## config.mk

```make
export PLATFORM = ihp-sg13g2
export DESIGN_NAME = rv_clint
export DESIGN_NICKNAME = d
export VERILOG_FILES = /design/src/rtl/rv_clint_pkg.sv /design/src/rtl/rv_clint_timer.sv /design/src/rtl/rv_clint.sv
export SDC_FILE = /design/constraint.sdc
export NUM_CORES = 1
export LEC_CHECK = 0
export BUFFER_PORTS_ARGS = -buffer_cell sg13g2_buf_4
export CELL_PAD_IN_SITES_DETAIL_PLACEMENT = 0
export CELL_PAD_IN_SITES_GLOBAL_PLACEMENT = 1
export CORE_ASPECT_RATIO = 1.4
export CORE_MARGIN = 20
export CORE_UTILIZATION = 51
export CTS_CLUSTER_SIZE = 8
export DETAILED_ROUTE_END_ITERATION = 8
export HOLD_SLACK_MARGIN = 0.1
export PLACE_DENSITY = 0.95
export SYNTH_ARGS = -nofsm -noshare
export SYNTH_HDL_FRONTEND = slang
export SYNTH_SLANG_ARGS = --single-unit
```

## constraint.sdc

```tcl
create_clock -name clk -period 4.5 [get_ports clk]
set_input_delay 1.125 -clock clk [delete_from_list [all_inputs] [get_ports clk]]
set_output_delay 1.125 -clock clk [all_outputs]
set_load 0.02 [all_outputs]
```

## src/rtl/rv_clint_pkg.sv

```systemverilog
// Shared CLINT register offsets, bus FSM encodings and the address decoder.
// Latency: n/a (constants and a combinational helper only).
// Backpressure: n/a.
package rv_clint_pkg;

    localparam logic [15:0] MSIP_OFS        = 16'h0000;
    localparam logic [15:0] MTIMECMP_LO_OFS = 16'h4000;
    localparam logic [15:0] MTIMECMP_HI_OFS = 16'h4004;
    localparam logic [15:0] MTIME_LO_OFS    = 16'hBFF8;
    localparam logic [15:0] MTIME_HI_OFS    = 16'hBFFC;

    localparam logic [0:0] ST_IDLE = 1'b0;
    localparam logic [0:0] ST_RESP = 1'b1;

    typedef enum logic [2:0] {
        REG_NONE,
        REG_MSIP,
        REG_CMP_LO,
        REG_CMP_HI,
        REG_MTIME_LO,
        REG_MTIME_HI
    } reg_sel_e;

    // All offsets are word aligned, so a misaligned address can never match.
    function automatic reg_sel_e decode_addr(input logic [15:0] addr);
        case (addr)
            MSIP_OFS:        return REG_MSIP;
            MTIMECMP_LO_OFS: return REG_CMP_LO;
            MTIMECMP_HI_OFS: return REG_CMP_HI;
            MTIME_LO_OFS:    return REG_MTIME_LO;
            MTIME_HI_OFS:    return REG_MTIME_HI;
            default:         return REG_NONE;
        endcase
    endfunction

endpackage

```

## src/rtl/rv_clint_timer.sv

```systemverilog
// 64-bit mtime counter advanced once per TICK_DIV clk cycles, loadable per 32-bit half.
// Latency: loads and increments take effect at the next clk edge.
// Backpressure: none; a load wins over a same-cycle increment and restarts the prescaler.
module rv_clint_timer #(
    parameter int unsigned TICK_DIV = 1
) (
    input  logic        clk,
    input  logic        rstn,
    input  logic        load_lo,
    input  logic        load_hi,
    input  logic [31:0] load_dat,
    output logic [63:0] mtime
);

    logic [15:0] presc;
    logic        wrap;

    assign wrap = (presc == 16'(TICK_DIV - 1));

    always_ff @(posedge clk or negedge rstn) begin
        if (!rstn) begin
            presc <= '0;
            mtime <= '0;
        end else if (load_lo || load_hi) begin
            presc <= '0;
            if (load_lo) mtime[31:0]  <= load_dat;
            if (load_hi) mtime[63:32] <= load_dat;
        end else if (wrap) begin
            presc <= '0;
            mtime <= mtime + 64'd1;
        end else begin
            presc <= presc + 16'd1;
        end
    end

endmodule

```

## src/rtl/rv_clint.sv

```systemverilog
// CLINT: msip, mtimecmp and mtime behind a req/ack register bus, driving soft and timer irqs.
// Latency: ack_o one cycle after req_i is sampled; timer_irq_o one cycle after the compare holds.
// Backpressure: none; req_i is ignored during the response cycle, so accesses are >= 2 cycles apart.
module rv_clint
    import rv_clint_pkg::*;
#(
    parameter int unsigned TICK_DIV = 1
) (
    input  logic        clk,
    input  logic        rstn,
    input  logic        req_i,
    input  logic        we_i,
    input  logic [15:0] addr_i,
    input  logic [31:0] wdata_i,
    output logic        ack_o,
    output logic [31:0] rdata_o,
    output logic        err_o,
    output logic        soft_irq_o,
    output logic        timer_irq_o
);

    logic [0:0]  state;
    reg_sel_e    sel;
    logic        bad;
    logic        wr;
    logic        msip;
    logic [63:0] mtime;
    logic [63:0] mtimecmp;
    logic [31:0] rd_mux;

    assign sel        = decode_addr(addr_i);
    assign bad        = (sel == REG_NONE);
    assign wr         = (state == ST_IDLE) && req_i && we_i;
    assign soft_irq_o = msip;

    rv_clint_timer #(
        .TICK_DIV (TICK_DIV)
    ) u_timer (
        .clk      (clk),
        .rstn     (rstn),
        .load_lo  (wr && (sel == REG_MTIME_LO)),
        .load_hi  (wr && (sel == REG_MTIME_HI)),
        .load_dat (wdata_i),
        .mtime    (mtime)
    );

    always_comb begin
        rd_mux = '0;
        case (sel)
            REG_MSIP:     rd_mux = {31'd0, msip};
            REG_CMP_LO:   rd_mux = mtimecmp[31:0];
            REG_CMP_HI:   rd_mux = mtimecmp[63:32];
            REG_MTIME_LO: rd_mux = mtime[31:0];
            REG_MTIME_HI: rd_mux = mtime[63:32];
            default:      rd_mux = '0;
        endcase
    end

    always_ff @(posedge clk or negedge rstn) begin
        if (!rstn) begin
            state   <= ST_IDLE;
            ack_o   <= 1'b0;
            err_o   <= 1'b0;
            rdata_o <= '0;
        end else if (state == ST_IDLE) begin
            if (req_i) begin
                state   <= ST_RESP;
                ack_o   <= 1'b1;
                err_o   <= bad;
                rdata_o <= we_i ? 32'd0 : rd_mux;
            end
        end else begin
            state   <= ST_IDLE;
            ack_o   <= 1'b0;
            err_o   <= 1'b0;
            rdata_o <= '0;
        end
    end

    always_ff @(posedge clk or negedge rstn) begin
        if (!rstn) begin
            msip     <= 1'b0;
            mtimecmp <= '1;
        end else if (wr) begin
            case (sel)
                REG_MSIP:   msip            <= wdata_i[0];
                REG_CMP_LO: mtimecmp[31:0]  <= wdata_i;
                REG_CMP_HI: mtimecmp[63:32] <= wdata_i;
                default:    ;
            endcase
        end
    end

    // Level output: stays high until software moves mtimecmp or mtime.
    always_ff @(posedge clk or negedge rstn) begin
        if (!rstn) timer_irq_o <= 1'b0;
        else       timer_irq_o <= (mtime >= mtimecmp);
    end

endmodule

```

After elaboration in Yosys (flattened, before gate mapping)
Cells that the tools add are included.
- bits of input ports: 52
- logic and storage cells: 58
- register bits: 181
- eq/ne operators: 11
- bitwise gates (word level): 1
- reduce and logical (&&, ||, !) cells: 15
- add/subtract/negate cells: 2
- mux-type cells: 17
- order comparisons: 1
- operator list (operator ; number):
    $mux 32 ; 5
    $pmux 32 s5 ; 1
    $mux 64 ; 2
    $add 64x1->64 const B ; 1
    $ge 64x64->1 ; 1
    $eq 16x15->1 const B ; 2
    $eq 16x16->1 const B ; 2
    $logic_not 16->1 ; 2
    $mux 16 ; 2
    $add 16x1->16 const B ; 1
    $pmux 3 s5 ; 1
    $reduce_and 2->1 ; 5
    $eq 3x2->1 const B ; 2
    $eq 3x3->1 const B ; 2
    $mux 1 ; 6
    $logic_and 1x1->1 ; 4
    $ne 2x1->1 const B ; 2
    $reduce_bool 2->1 ; 2
    $eq 3x1->1 const B ; 1
    $logic_not 3->1 ; 1
    $logic_or 1x1->1 ; 1
    $not 1->1 ; 1

Longest topological paths before layout
Gate-level depths: netlist of the first run.
- depth after elaboration: 7
- mapped depth: 12
- mapped depth without buffers: 7

By module
A second synthesis of the first run with hierarchy kept.
- cells, all modules: 1336
- area, all modules: 20115.8 µm²
- modules (own cells, without submodules) (module ; instances ; area each (µm²) ; cells an instance):
    rv_clint ; 1 ; 11081.1 ; 721
    rv_clint_timer ; 1 ; 9034.7 ; 615

Worst setup path after synthesis of the first run
No wires, ideal clock.
- path type: input to register
- start: in addr_i[8]
- end: reg u_timer.mtime[38]
- path slack: 2.120 ns
- buffers on the path: 3
- data required time: 4.372 ns
- arrival time: 2.252 ns
- stages: 10
- path through: nand4_1 > nor3_1 > and2_1 > buf_2 > and2_1 > buf_1 > a21oi_1 > buf_1 > or2_1 > a22oi_1
- longest elaborated chain between the ends: 7
- ends and longest elaborated chain (element ; RTL line ; source):
    start: declaration ; rv_clint.sv:13 ; input logic [15:0] addr_i,
    $eq 16x16->1 (tied with other cells) ; rv_clint_pkg.sv:26 ; case (addr)
    $pmux 3 s5 (*) ; rv_clint_pkg.sv:26 ;
    $eq 3x3->1, on equally long branches ; rv_clint.sv:41, rv_clint.sv:42 ;
    $logic_and 1x1->1, on equally long branches ; rv_clint.sv:41, rv_clint.sv:42 ;
    $logic_or 1x1->1 ; rv_clint_timer.sv:24 ; end else if (load_lo || load_hi) begin
    $ne 2x1->1 (no source line) / $reduce_bool 2->1 (equally long branches) ; - ;
    $reduce_and 2->1 (no source line) ; - ;
    end signal: assignment ; rv_clint_timer.sv:27 ; if (load_hi) mtime[63:32] <= load_dat;
    end signal: assignment ; rv_clint_timer.sv:30 ; mtime <= mtime + 64'd1;
    end: declaration ; rv_clint_timer.sv:12 ; output logic [63:0] mtime
Every way passes the cells marked *; elsewhere a longest branch is shown, timed or not.
A chain may end at the register's enable or synchronous reset.

Worst setup path after layout of the first run
- start: in addr_i[15]
- end: reg mtimecmp[13]
- longest elaborated chain between the ends: 4
- ends and longest elaborated chain (element ; RTL line ; source):
    $eq 16x16->1 (tied with other cells) ; rv_clint_pkg.sv:26 ;
    $pmux 3 s5 (*) ; rv_clint_pkg.sv:26 ;
    $eq 3x2->1 (*) ; rv_clint.sv:85 ; case (sel)
    $reduce_and 2->1 (no source line) (*) ; - ;
    end signal: assignment ; rv_clint.sv:87 ; REG_CMP_LO: mtimecmp[31:0] <= wdata_i;
    end: declaration ; rv_clint.sv:28 ; logic [63:0] mtimecmp;
Marks and branches as above.

==> results of run 1 <==
metrics by stage:
step / utilization / cell area [um^2]
2_1_floorplan: - / 20310
3_3_place_gp: 0.5491 / 21330
3_5_place_dp: 0.5491 / 21330
4_1_cts: 0.5893 / 22890
5_1_grt: 0.5893 / 22890
6_report: 0.5893 / 22890
worst min-delay path by stage:
stage,startpoint,endpoint,slack (ps),depth (start not counted)
finish,state$_DFF_PN0_,ack_o$_DFFE_PN0P_,260,1
global route,state$_DFF_PN0_,ack_o$_DFFE_PN0P_,280,1
detailed placement,state$_DFF_PN0_,ack_o$_DFFE_PN0P_,260,1
CTS,state$_DFF_PN0_,ack_o$_DFFE_PN0P_,260,1
floorplan,state$_DFF_PN0_,ack_o$_DFFE_PN0P_,240,1
global placement,state$_DFF_PN0_,ack_o$_DFFE_PN0P_,250,1
routing by layer:
metal / part of all wire / wire, um / up-vias
Metal5: 0.000022 / 1 / -
Metal4: 0.059 / 2655 / 2
Metal3: 0.40 / 17970 / 443
Metal2: 0.54 / 24700 / 5042
Metal1: - / - / 5338
kinds of logic (layout without fill, tap and decap cells):
kind of cell | after synthesis | in the layout | share of synthesized area
xor+xnor | 42 | 42 | 0.03001
compound gates | 398 | 398 | 0.1977
flops | 181 | 181 | 0.4365
simple gates | 543 | 543 | 0.2342
mux | 21 | 21 | 0.01876
buf+inv | 225 | 365 | 0.08281
cells in the final DEF, fill, tap and decap left out, types with 21 or more instances in the layout:
cell type | synthesis | final
sg13g2_a221oi_1 | 43 | 43
sg13g2_nor4_1 | 25 | 25
sg13g2_and2_1 | 26 | 26
sg13g2_mux2_1 | 21 | 21
sg13g2_xnor2_1 | 22 | 22
sg13g2_or2_1 | 23 | 23
sg13g2_nand2_1 | 154 | 154
sg13g2_a21oi_1 | 92 | 92
sg13g2_o21ai_1 | 188 | 188
sg13g2_nand3_1 | 50 | 50
sg13g2_dfrbpq_1 | 181 | 181
sg13g2_buf_4 | 10 | 87
sg13g2_nor3_1 | 30 | 30
sg13g2_a22oi_1 | 55 | 55
sg13g2_buf_1 | 96 | 135
sg13g2_inv_1 | 82 | 93
sg13g2_nand4_1 | 34 | 34
sg13g2_nor2_1 | 139 | 139
sg13g2_buf_8 | 4 | 33
final cells by class:
cell class / count / area [um^2]
Clock buffer: 49 / 1504
Clock inverter: 11 / 59.88
Fill cell: 2102 / 15950
Inverter: 82 / 446.3
Multi-Input combinational cell: 1004 / 9765
Sequential cell: 181 / 8867
Timing Repair Buffer: 223 / 2252
synthesized netlist by cell type (13+ instances only):
cell and number:
sg13g2_buf_2 33, sg13g2_o21ai_1 188, sg13g2_nor3_1 30, sg13g2_and3_1 13, sg13g2_nand4_1 34, sg13g2_xnor2_1 22, sg13g2_or2_1 23, sg13g2_mux2_1 21
sg13g2_inv_1 82, sg13g2_a21oi_1 92, sg13g2_xor2_1 20, sg13g2_and2_1 26, sg13g2_nor4_1 25, sg13g2_a22oi_1 55, sg13g2_a21o_1 20, sg13g2_dfrbpq_1 181
sg13g2_nor2_1 139, sg13g2_nand2_1 154, sg13g2_a221oi_1 43, sg13g2_buf_1 96, sg13g2_nand3_1 50
sequential cells by signal, indices dropped and copies added (netlist names):
| signal | cells |
|---|---|
| mtimecmp | 64 |
| rdata_o | 32 |
| ack_o | 1 |
| state | 1 |
| err_o | 1 |
| soft_irq_o | 1 |
| u_timer.mtime | 64 |
| timer_irq_o | 1 |
| u_timer.presc | 16 |
critical path: stages:
cell	delay (ps)
sg13g2_buf_4	60
sg13g2_nor4_1	170
sg13g2_nand4_1	250
sg13g2_nor2_1	170
sg13g2_nand2_1	180
sg13g2_nor2_1	280
sg13g2_buf_1	250
sg13g2_buf_1	190
sg13g2_buf_1	190
sg13g2_nor2_1	70
sg13g2_a21oi_1	90
power groups by stage:
stage               clock (mW)  sequential, mW  combinational [mW]
detailed placement           0            2.29               0.249
global route              1.68            2.28               0.278
CTS                       1.61            2.27               0.251
finish                    1.60            2.27               0.252
floorplan                    0            2.26               0.198
global placement             0            2.29               0.242
==> impl_metrics.json, run 1 <==
{
  "area_of_the_die_um2": 57620,
  "worst_setup_path_startpoint": "addr_i[15]",
  "grt.metal4_usage": 0.003464,
  "cts_max_level": 5,
  "layout-drive-gt1-share": 0.09290,
  "cts_tree": "done",
  "synth_top_flop_cell": "sg13g2_dfrbpq_1",
  "min_path_type": "reg2reg",
  "number_of_synthesized_register_bits": 181,
  "rsz0062_at_grt": "false",
  "synthToLayoutAreaGrowth_pct": 12.70,
  "detailedPlace.worstSlack_ps": 1381,
  "gp_congestion": 0.5222,
  "worst_r2r_endpoint": "u_timer.mtime[59]$_DFFE_PN0P_",
  "dpl.hpwl_um": 35470,
  "worst_ir_drop_vdd_v": 0.007386,
  "first_global_vias": 10290,
  "post_cts.resized_instances": 0,
  "clk_pin_slew_ps": 30,
  "setup-tns-final_ps": 0,
  "combPwrFrac": 0.061,
  "final-max-slew-violation-count": 0,
  "worst-slew-pin-transition_ps": 525.7,
  "worst_hold_slack_ps": 261.6,
  "syn_nets": 1462,
  "detail-route-antenna-nets": 0,
  "achievable-frequency_mhz": 359.6,
  "synth_top_area_share": 0.4365,
  "use_metal2": 0.2831,
  "slew_headroom": 0.7903,
  "cell_internal_pwr_mw": 3.382,
  "power.switching_fraction": 0.1798,
  "worst_ep_arrival_time_ps": 3030,
  "die-height_um": 276.1,
  "stdcell_count": 1550,
  "clock_path_buffers": 3,
  "number_of_post_cts_setup_repair_buffers": 0,
  "worst_setup_path_end_kind": "flop",
  "path_max_fanout": 8,
  "n_tap_cell": 0,
  "synth_cell_types": 31,
  "synthCells": 1410,
  "period_share": 0.6180,
  "worst_clock_skew_ps": 6.615,
  "post-synth-top-area-cell": "sg13g2_dfrbpq_1",
  "crit-reg2reg-launch": "u_timer.mtime[0]$_DFFE_PN0P_",
  "routed_wire_length_per_instance_um": 29.24,
  "globalRoute.totalOverflow": 0,
  "yosysSeqAreaShare": 0.4365,
  "leak_pwr_nw": 1130,
  "outcome": "finished with violations",
  "placement.io_buffers": 87,
  "power_density_nw_per_um2": 180.2,
  "post_synth_main_area_contributors": "sg13g2_dfrbpq_1 44%, sg13g2_o21ai_1 8.4%, sg13g2_nand2_1 5.5%, sg13g2_nor2_1 5.0%, sg13g2_a21oi_1 4.1%",
  "grt_most_used_layer": "Metal2",
  "drc_violations_left": 0,
  "die_x_um": 208.7,
  "cts_root_buffer": "sg13g2_buf_8",
  "row_count": 61,
  "timing.critical_path.required_ps": 4740,
  "io-pin-count": 88,
  "nets": 1593,
  "floorplan.initialDensity": 0.5229,
  "criticalPathCategory": "in2reg",
  "r2r.worst_path.cells": 8,
  "grt.metal3_usage": 0.1457,
  "p_sw_uw": 741.4,
  "setup.reg_to_reg.worst_slack_ps": 2320,
  "yosys_warnings": 1,
  "routed-via-count": 10830,
  "core_region_area_um2": 38850,
  "startpoint_type": "primary input",
  "antennaDiodeCount": 0,
  "post-place-cells": 1490,
  "post-route-min-period_ps": 2781,
  "wirelength_um": 45330,
  "cts_hold_buffers": 0,
  "pwr-share-clk": 0.388,
  "grt_first_pass_wirelength_um": 70350,
  "fanout_violations": 1,
  "dr.pass1.iters": 5,
  "critPathCapture": "mtimecmp[13]$_DFFE_PN1P_",
  "clk-insertion-delay-late_ps": 380,
  "netlist_area_um2": 20310,
  "clock_sinks": 181,
  "initial_detailed_routing_violation_count": 746,
  "violations_in_the_final_reports": "max-fanout violations",
  "minimum_setup_slack_in_the_final_design_ps": 1719,
  "final_hold_viol_count": 0,
  "avgViaCountPerCell": 6.984,
  "antenna_found_initial": 0,
  "maxCapViolations": 0,
  "final_number_of_setup_violating_endpoints": 0,
  "power.total_mw": 4.124,
  "seq_power_share": 0.551,
  "largest_net_degree_at_the_start_of_global_routing": 17,
  "avgSynthCellArea_um2": 14.41,
  "gr-usage-all-layers": 0.1048,
  "cts-buffers-inserted": 49
}
Power figures use the tool's default switching activity.
==> run 2, diff against run 1 <==
- CORE_UTILIZATION: 51 -> 48
- PLACE_DENSITY: 0.95 -> 0.9
- clock period: 4.5 -> 2.75 ns (I/O delays scaled with it)
==> run 2 against run 1 <==
Effect of this change:
- the run still ends with max-fanout violations unresolved
- clock-buffer cell count unchanged
- sequential power up 64%
- final cell count up 0.90%
- total power up 64%
- largest cell class unchanged
- first-iteration DRC count up 0.40%
- design area up 0.76%
- worst hold slack better by 7.2 ps
- routed wire length up 1.8%
- clock skew up 1.8 ps
==> impl_metrics.json, run 2 (same netlist as run 1, synthesis figures left out) <==
{
  "outcome": "finished with violations",
  "violations_in_the_final_reports": "max-fanout violations",
  "antenna_found_initial": 0,
  "setup.reg_to_reg.worst_slack_ps": 630,
  "maxCapViolations": 0,
  "first_global_vias": 10340,
  "detail-route-antenna-nets": 0,
  "achievable-frequency_mhz": 472.6,
  "dpl.hpwl_um": 36300,
  "cts_hold_buffers": 0,
  "dr.pass1.iters": 5,
  "top_regs": "mtimecmp x64, u_timer.mtime x64, rdata_o x32",
  "cts_root_buffer": "sg13g2_buf_8",
  "metal4_length_um": 2936,
  "nets": 1607,
  "crit-reg2reg-launch": "u_timer.mtime[0]$_DFFE_PN0P_",
  "clk_pin_slew_ps": 30,
  "fanout_violations": 1,
  "slew_headroom": 0.7853,
  "power_density_nw_per_um2": 292.5,
  "routed_wire_length_per_instance_um": 29.50,
  "worst-slew-pin-transition_ps": 538.4,
  "grt_first_pass_wirelength_um": 71060,
  "cts_max_level": 5,
  "worst_ep_arrival_time_ps": 2370,
  "worst_ir_drop_vdd_v": 0.007921,
  "globalRoute.totalOverflow": 0,
  "worst_hold_slack_ps": 268.8,
  "final_hold_viol_count": 0,
  "crit_chain": "and3_1 -> nand4_1 -> or4_1 -> nor4_2 -> nand2_1 -> o21ai_1 -> a21oi_1",
  "worst_hold_path_startpoint": "state$_DFF_PN0_",
  "detailedPlace.worstSlack_ps": 318.4,
  "number_of_post_cts_setup_repair_buffers": 0,
  "worst_setup_path_end_kind": "flop",
  "row_count": 63,
  "n_tap_cell": 0,
  "initial_detailed_routing_violation_count": 749,
  "criticalPathCategory": "reg2reg",
  "antennaDiodeCount": 0,
  "layout_common_cells": "188 x sg13g2_o21ai_1, 181 x sg13g2_dfrbpq_1, 154 x sg13g2_nand2_1, 139 x sg13g2_nor2_1, 134 x sg13g2_buf_1",
  "wirelength_metal2_um": 24860,
  "avgViaCountPerCell": 6.978,
  "crit_buf_inv": 0,
  "die-height_um": 283.4,
  "final-max-slew-violation-count": 0,
  "worst_setup_path_startpoint": "u_timer.mtime[0]$_DFFE_PN0P_",
  "gr-usage-all-layers": 0.1013,
  "worst_clock_skew_ps": 8.428,
  "placement.io_buffers": 87,
  "critical_path.top_delay_family": "simple AND/OR/NAND/NOR gates",
  "gp_congestion": 0.5186,
  "min_path_type": "reg2reg",
  "io-pin-count": 88,
  "die_x_um": 213.9,
  "startpoint_type": "flop",
  "layout_commonest_cell": "sg13g2_o21ai_1",
  "synthToLayoutAreaGrowth_pct": 13.56,
  "minimum_setup_slack_in_the_final_design_ps": 634.1,
  "leak_pwr_nw": 1273,
  "routed-via-count": 10910,
  "clock_sinks": 181,
  "cts-buffers-inserted": 49,
  "wirelength_um": 46140,
  "setup-tns-final_ps": 0,
  "area_of_the_die_um2": 60610,
  "post-route-min-period_ps": 2116,
  "floorplan.initialDensity": 0.4923,
  "clock_path_buffers": 3,
  "power.total_mw": 6.747,
  "clk-insertion-delay-late_ps": 380,
  "largest_net_degree_at_the_start_of_global_routing": 17,
  "drc_violations_left": 0,
  "timing.critical_path.required_ps": 3000,
  "core_region_area_um2": 41260,
  "layout-drive-gt1-share": 0.1017,
  "dr_wl_metal3_um": 18260,
  "cts_tree": "done",
  "post_cts.resized_instances": 0,
  "final_number_of_setup_violating_endpoints": 0,
  "path_max_fanout": 8,
  "critical_path.slowest_cell": "sg13g2_or4_1",
  "rsz0062_at_grt": "false",
  "period_share": 0.7694,
  "critical_path.max_stage_delay_ps": 400
}
==> run 2: changes by cell type in the layout (fill, tap and decap cells not counted) <==
cell / delta
sg13g2_buf_1: -1
sg13g2_buf_2: +10
sg13g2_buf_4: +3
sg13g2_buf_8: +2
==> run 2: metrics by stage <==
stage / std cells / cell area [um^2] / util
2_1_floorplan: 1410 / 20310 / -
3_3_place_gp: 1504 / 21500 / 0.5211
3_5_place_dp: 1504 / 21500 / 0.5211
4_1_cts: 1564 / 23070 / 0.5590
5_1_grt: 1564 / 23070 / 0.5590
6_report: 1564 / 23070 / 0.5590
==> run 2: report_power, final <==
group / internal, mW / switching (mW) / total [mW]
Sequential: 3.63 / 0.0923 / 3.72
Combinational: 0.173 / 0.252 / 0.425
Clock: 1.74 / 0.861 / 2.60
==> run 2: worst paths after layout <==
kind | end | cells after the start
max | u_timer.mtime[52]$_DFFE_PN0P_ | 7
min | ack_o$_DFFE_PN0P_ | 1
max reg2reg | u_timer.mtime[52]$_DFFE_PN0P_ | 7
min reg2reg | ack_o$_DFFE_PN0P_ | 1
max in group asynchronous | mtimecmp[9]$_DFFE_PN1P_ | 4
min in group asynchronous | mtimecmp[56]$_DFFE_PN1P_ | 2
==> run 2: cell type report <==
class / instances / area (um^2)
fillers: 2285 / 18200
flip-flops and latches: 181 / 8867
inverters: 82 / 446.3
clock inverters: 11 / 59.88
clock buffers: 49 / 1504
repair buffers: 237 / 2426
multi-input cells: 1004 / 9765
==> run 2: per-layer routing <==
metal	track usage	share of wire	vias to the layer above
Metal5	0	0.0018	-
Metal4	0.003321	0.064	13
Metal3	0.1425	0.40	424
Metal2	0.2731	0.54	5107
Metal1	-	-	5369
==> run 3, diff against run 2 <==
- CORE_UTILIZATION: 48 -> 43
- PLACE_DENSITY: 0.9 -> 0.86
- clock period: 2.75 -> 1.85 ns (I/O delays scaled with it)
==> run 3 against run 2 <==
Effect of this change:
- the flow still finishes with violations (max-fanout violations)
- routed wire length is 5.2% higher
- die area increased by 9.7%
- first-iteration DRC count down 9.3%
- fmax increased by 21%
- clock-buffer cell count stayed put
- critical path type unchanged
- critical endpoint is now u_timer.mtime[23]$_DFFE_PN0P_
- largest cell class unchanged
==> impl_metrics.json, run 3 (same netlist as run 1, synthesis figures left out) <==
{
  "outcome": "finished with violations",
  "violations_in_the_final_reports": "max-fanout violations",
  "wirelength_um": 48560,
  "layout_common_cells": "188 x sg13g2_o21ai_1, 181 x sg13g2_dfrbpq_1, 171 x sg13g2_buf_1, 153 x sg13g2_nand2_1, 139 x sg13g2_nor2_1",
  "clk-insertion-delay-late_ps": 380,
  "startpoint_type": "flop",
  "period_share": 0.9476,
  "maxCapViolations": 0,
  "stdcell_area_um2": 24090,
  "multi_input_area_um2": 9780,
  "final-max-slew-violation-count": 0,
  "placed_area_um2": 22510,
  "routed-via-count": 11180,
  "antennaDiodeCount": 0,
  "worst_ir_drop_vdd_v": 0.008218,
  "final_number_of_setup_violating_endpoints": 0,
  "nets": 1696,
  "largest_net_degree_at_the_start_of_global_routing": 17,
  "worst_r2r_endpoint": "u_timer.mtime[23]$_DFFE_PN0P_",
  "clock_path_buffers": 3,
  "globalRoute.totalOverflow": 0,
  "n_tap_cell": 0,
  "crit-reg2reg-launch": "u_timer.mtime[2]$_DFFE_PN0P_",
  "die-height_um": 297.2,
  "path_max_fanout": 6,
  "placement.io_buffers": 87,
  "layout_commonest_cell": "sg13g2_o21ai_1",
  "num-fill-cells": 2685,
  "antenna_found_initial": 0,
  "final_hold_viol_count": 0,
  "worst_setup_path_startpoint": "u_timer.mtime[2]$_DFFE_PN0P_",
  "floorplan.initialDensity": 0.4374,
  "regArea_um2": 8867,
  "clk_pin_slew_ps": 30,
  "grt_first_pass_wirelength_um": 74820,
  "cts_max_level": 5,
  "die_x_um": 223.7,
  "worst_hold_slack_ps": 244.2,
  "leak_pwr_nw": 1542,
  "row_count": 67,
  "area_of_the_die_um2": 66480,
  "detail-route-antenna-nets": 0,
  "synthToLayoutAreaGrowth_pct": 18.59,
  "io-pin-count": 88,
  "top_regs": "mtimecmp x64, u_timer.mtime x64, rdata_o x32",
  "layout-drive-gt1-share": 0.1295,
  "cts_hold_buffers": 0,
  "worst_ep_arrival_time_ps": 2000,
  "worst_setup_path_end_kind": "flop",
  "worst_hold_path_startpoint": "wdata_i[17]",
  "number_of_post_cts_setup_repair_buffers": 0,
  "worst-slew-pin-transition_ps": 332.6,
  "worst_clock_skew_ps": 5.067,
  "r2r.worst_path.cells": 10,
  "slew_headroom": 0.8673,
  "timing.critical_path.required_ps": 2100,
  "min_path_type": "in2reg",
  "clock_sinks": 181,
  "avgViaCountPerCell": 6.763,
  "cts_tree": "done",
  "fanout_violations": 1,
  "gr-usage-all-layers": 0.09627,
  "setup.reg_to_reg.worst_slack_ps": 100,
  "post-route-min-period_ps": 1753,
  "cts_root_buffer": "sg13g2_buf_8",
  "power_density_nw_per_um2": 421.7,
  "criticalPathCategory": "reg2reg",
  "drc_violations_left": 0,
  "cts-buffers-inserted": 49,
  "initial_detailed_routing_violation_count": 679,
  "routed_wire_length_per_instance_um": 29.37,
  "gp_congestion": 0.5085,
  "first_global_vias": 10740,
  "core_region_area_um2": 46440,
  "rsz0062_at_grt": "true",
  "achievable-frequency_mhz": 570.4,
  "critPathCapture": "u_timer.mtime[23]$_DFFE_PN0P_",
  "dpl.hpwl_um": 38750,
  "dr.pass1.iters": 5
}
-- run 3: cell types whose count changed in the layout (fill, tap and decap cells not counted) --
cell	previous run	this run
sg13g2_nand2_1	154	153
sg13g2_nor4_2	5	6
sg13g2_nor4_1	25	24
sg13g2_and3_1	13	12
sg13g2_buf_4	90	99
sg13g2_and3_2	0	1
sg13g2_buf_1	134	171
sg13g2_buf_2	11	39
sg13g2_nand2_2	0	1
sg13g2_buf_8	35	50
-- run 3: routing by layer --
| layer | routed length (um) | track usage |
|---|---|---|
| Metal2 | 26500 | 0.2617 |
| Metal3 | 19260 | 0.1344 |
| Metal4 | 2776 | 0.004149 |
| Metal5 | 18 | 0 |
-- run 3: through the flow --
stage | setup WS (ps) | instances | power, mW | setup TNS [ps] | utilization
finish | 96.87 | 1653 | 10.16 | 0 | 0.5188
global route | -8.098 | 1653 | 10.44 | -8.098 | 0.5188
CTS | 107.4 | 1653 | 10.19 | 0 | 0.5184
detailed placement | -80.74 | 1593 | 6.297 | -651.4 | 0.4848
floorplan | 132.8 | 1410 | 5.979 | 0 | -
global placement | -29.48 | 1593 | 6.276 | -63.42 | 0.4848
-- run 3: critical path, cell delays in order (launching register included) --
cell and delay [ps]:
sg13g2_dfrbpq_1 180, sg13g2_and3_2 180, sg13g2_nand4_1 150, sg13g2_buf_1 130, sg13g2_buf_2 150, sg13g2_nor4_1 150, sg13g2_buf_1 130, sg13g2_and4_1 220
sg13g2_nand3_1 120, sg13g2_o21ai_1 120, sg13g2_a22oi_1 90
-- run 3: power breakdown --
| group | internal, mW | switching, mW | total [mW] |
|---|---|---|---|
| clock network | 2.59 | 1.31 | 3.90 |
| registers | 5.39 | 0.0813 | 5.47 |
| logic | 0.337 | 0.448 | 0.786 |
| total | 8.32 | 1.84 | 10.2 |
-- run 3: worst min-delay path by stage --
stage | depth (start not counted) | to
after global routing | 2 | mtimecmp[52]$_DFFE_PN1P_
after floorplan | 1 | ack_o$_DFFE_PN0P_
final | 2 | mtimecmp[17]$_DFFE_PN1P_
after CTS | 2 | mtimecmp[20]$_DFFE_PN1P_
after detailed placement | 1 | ack_o$_DFFE_PN0P_
after global placement | 1 | ack_o$_DFFE_PN0P_
-- run 3: timing repair --
| item | CTS | global route |
|---|---|---|
| setup endpoints to repair | 0 | 8 |
| gates resized for setup | 0 | 3 |
| endpoints found under the hold margin | 0 | 0 |
-- run 3: area by class of cell --
cell class                      instances  area share
Clock buffer                           49     0.06244
Clock inverter                         11    0.002486
Inverter                               82     0.01853
Multi-Input combinational cell       1004      0.4060
Sequential cell                       181      0.3681
Timing Repair Buffer                  326      0.1425
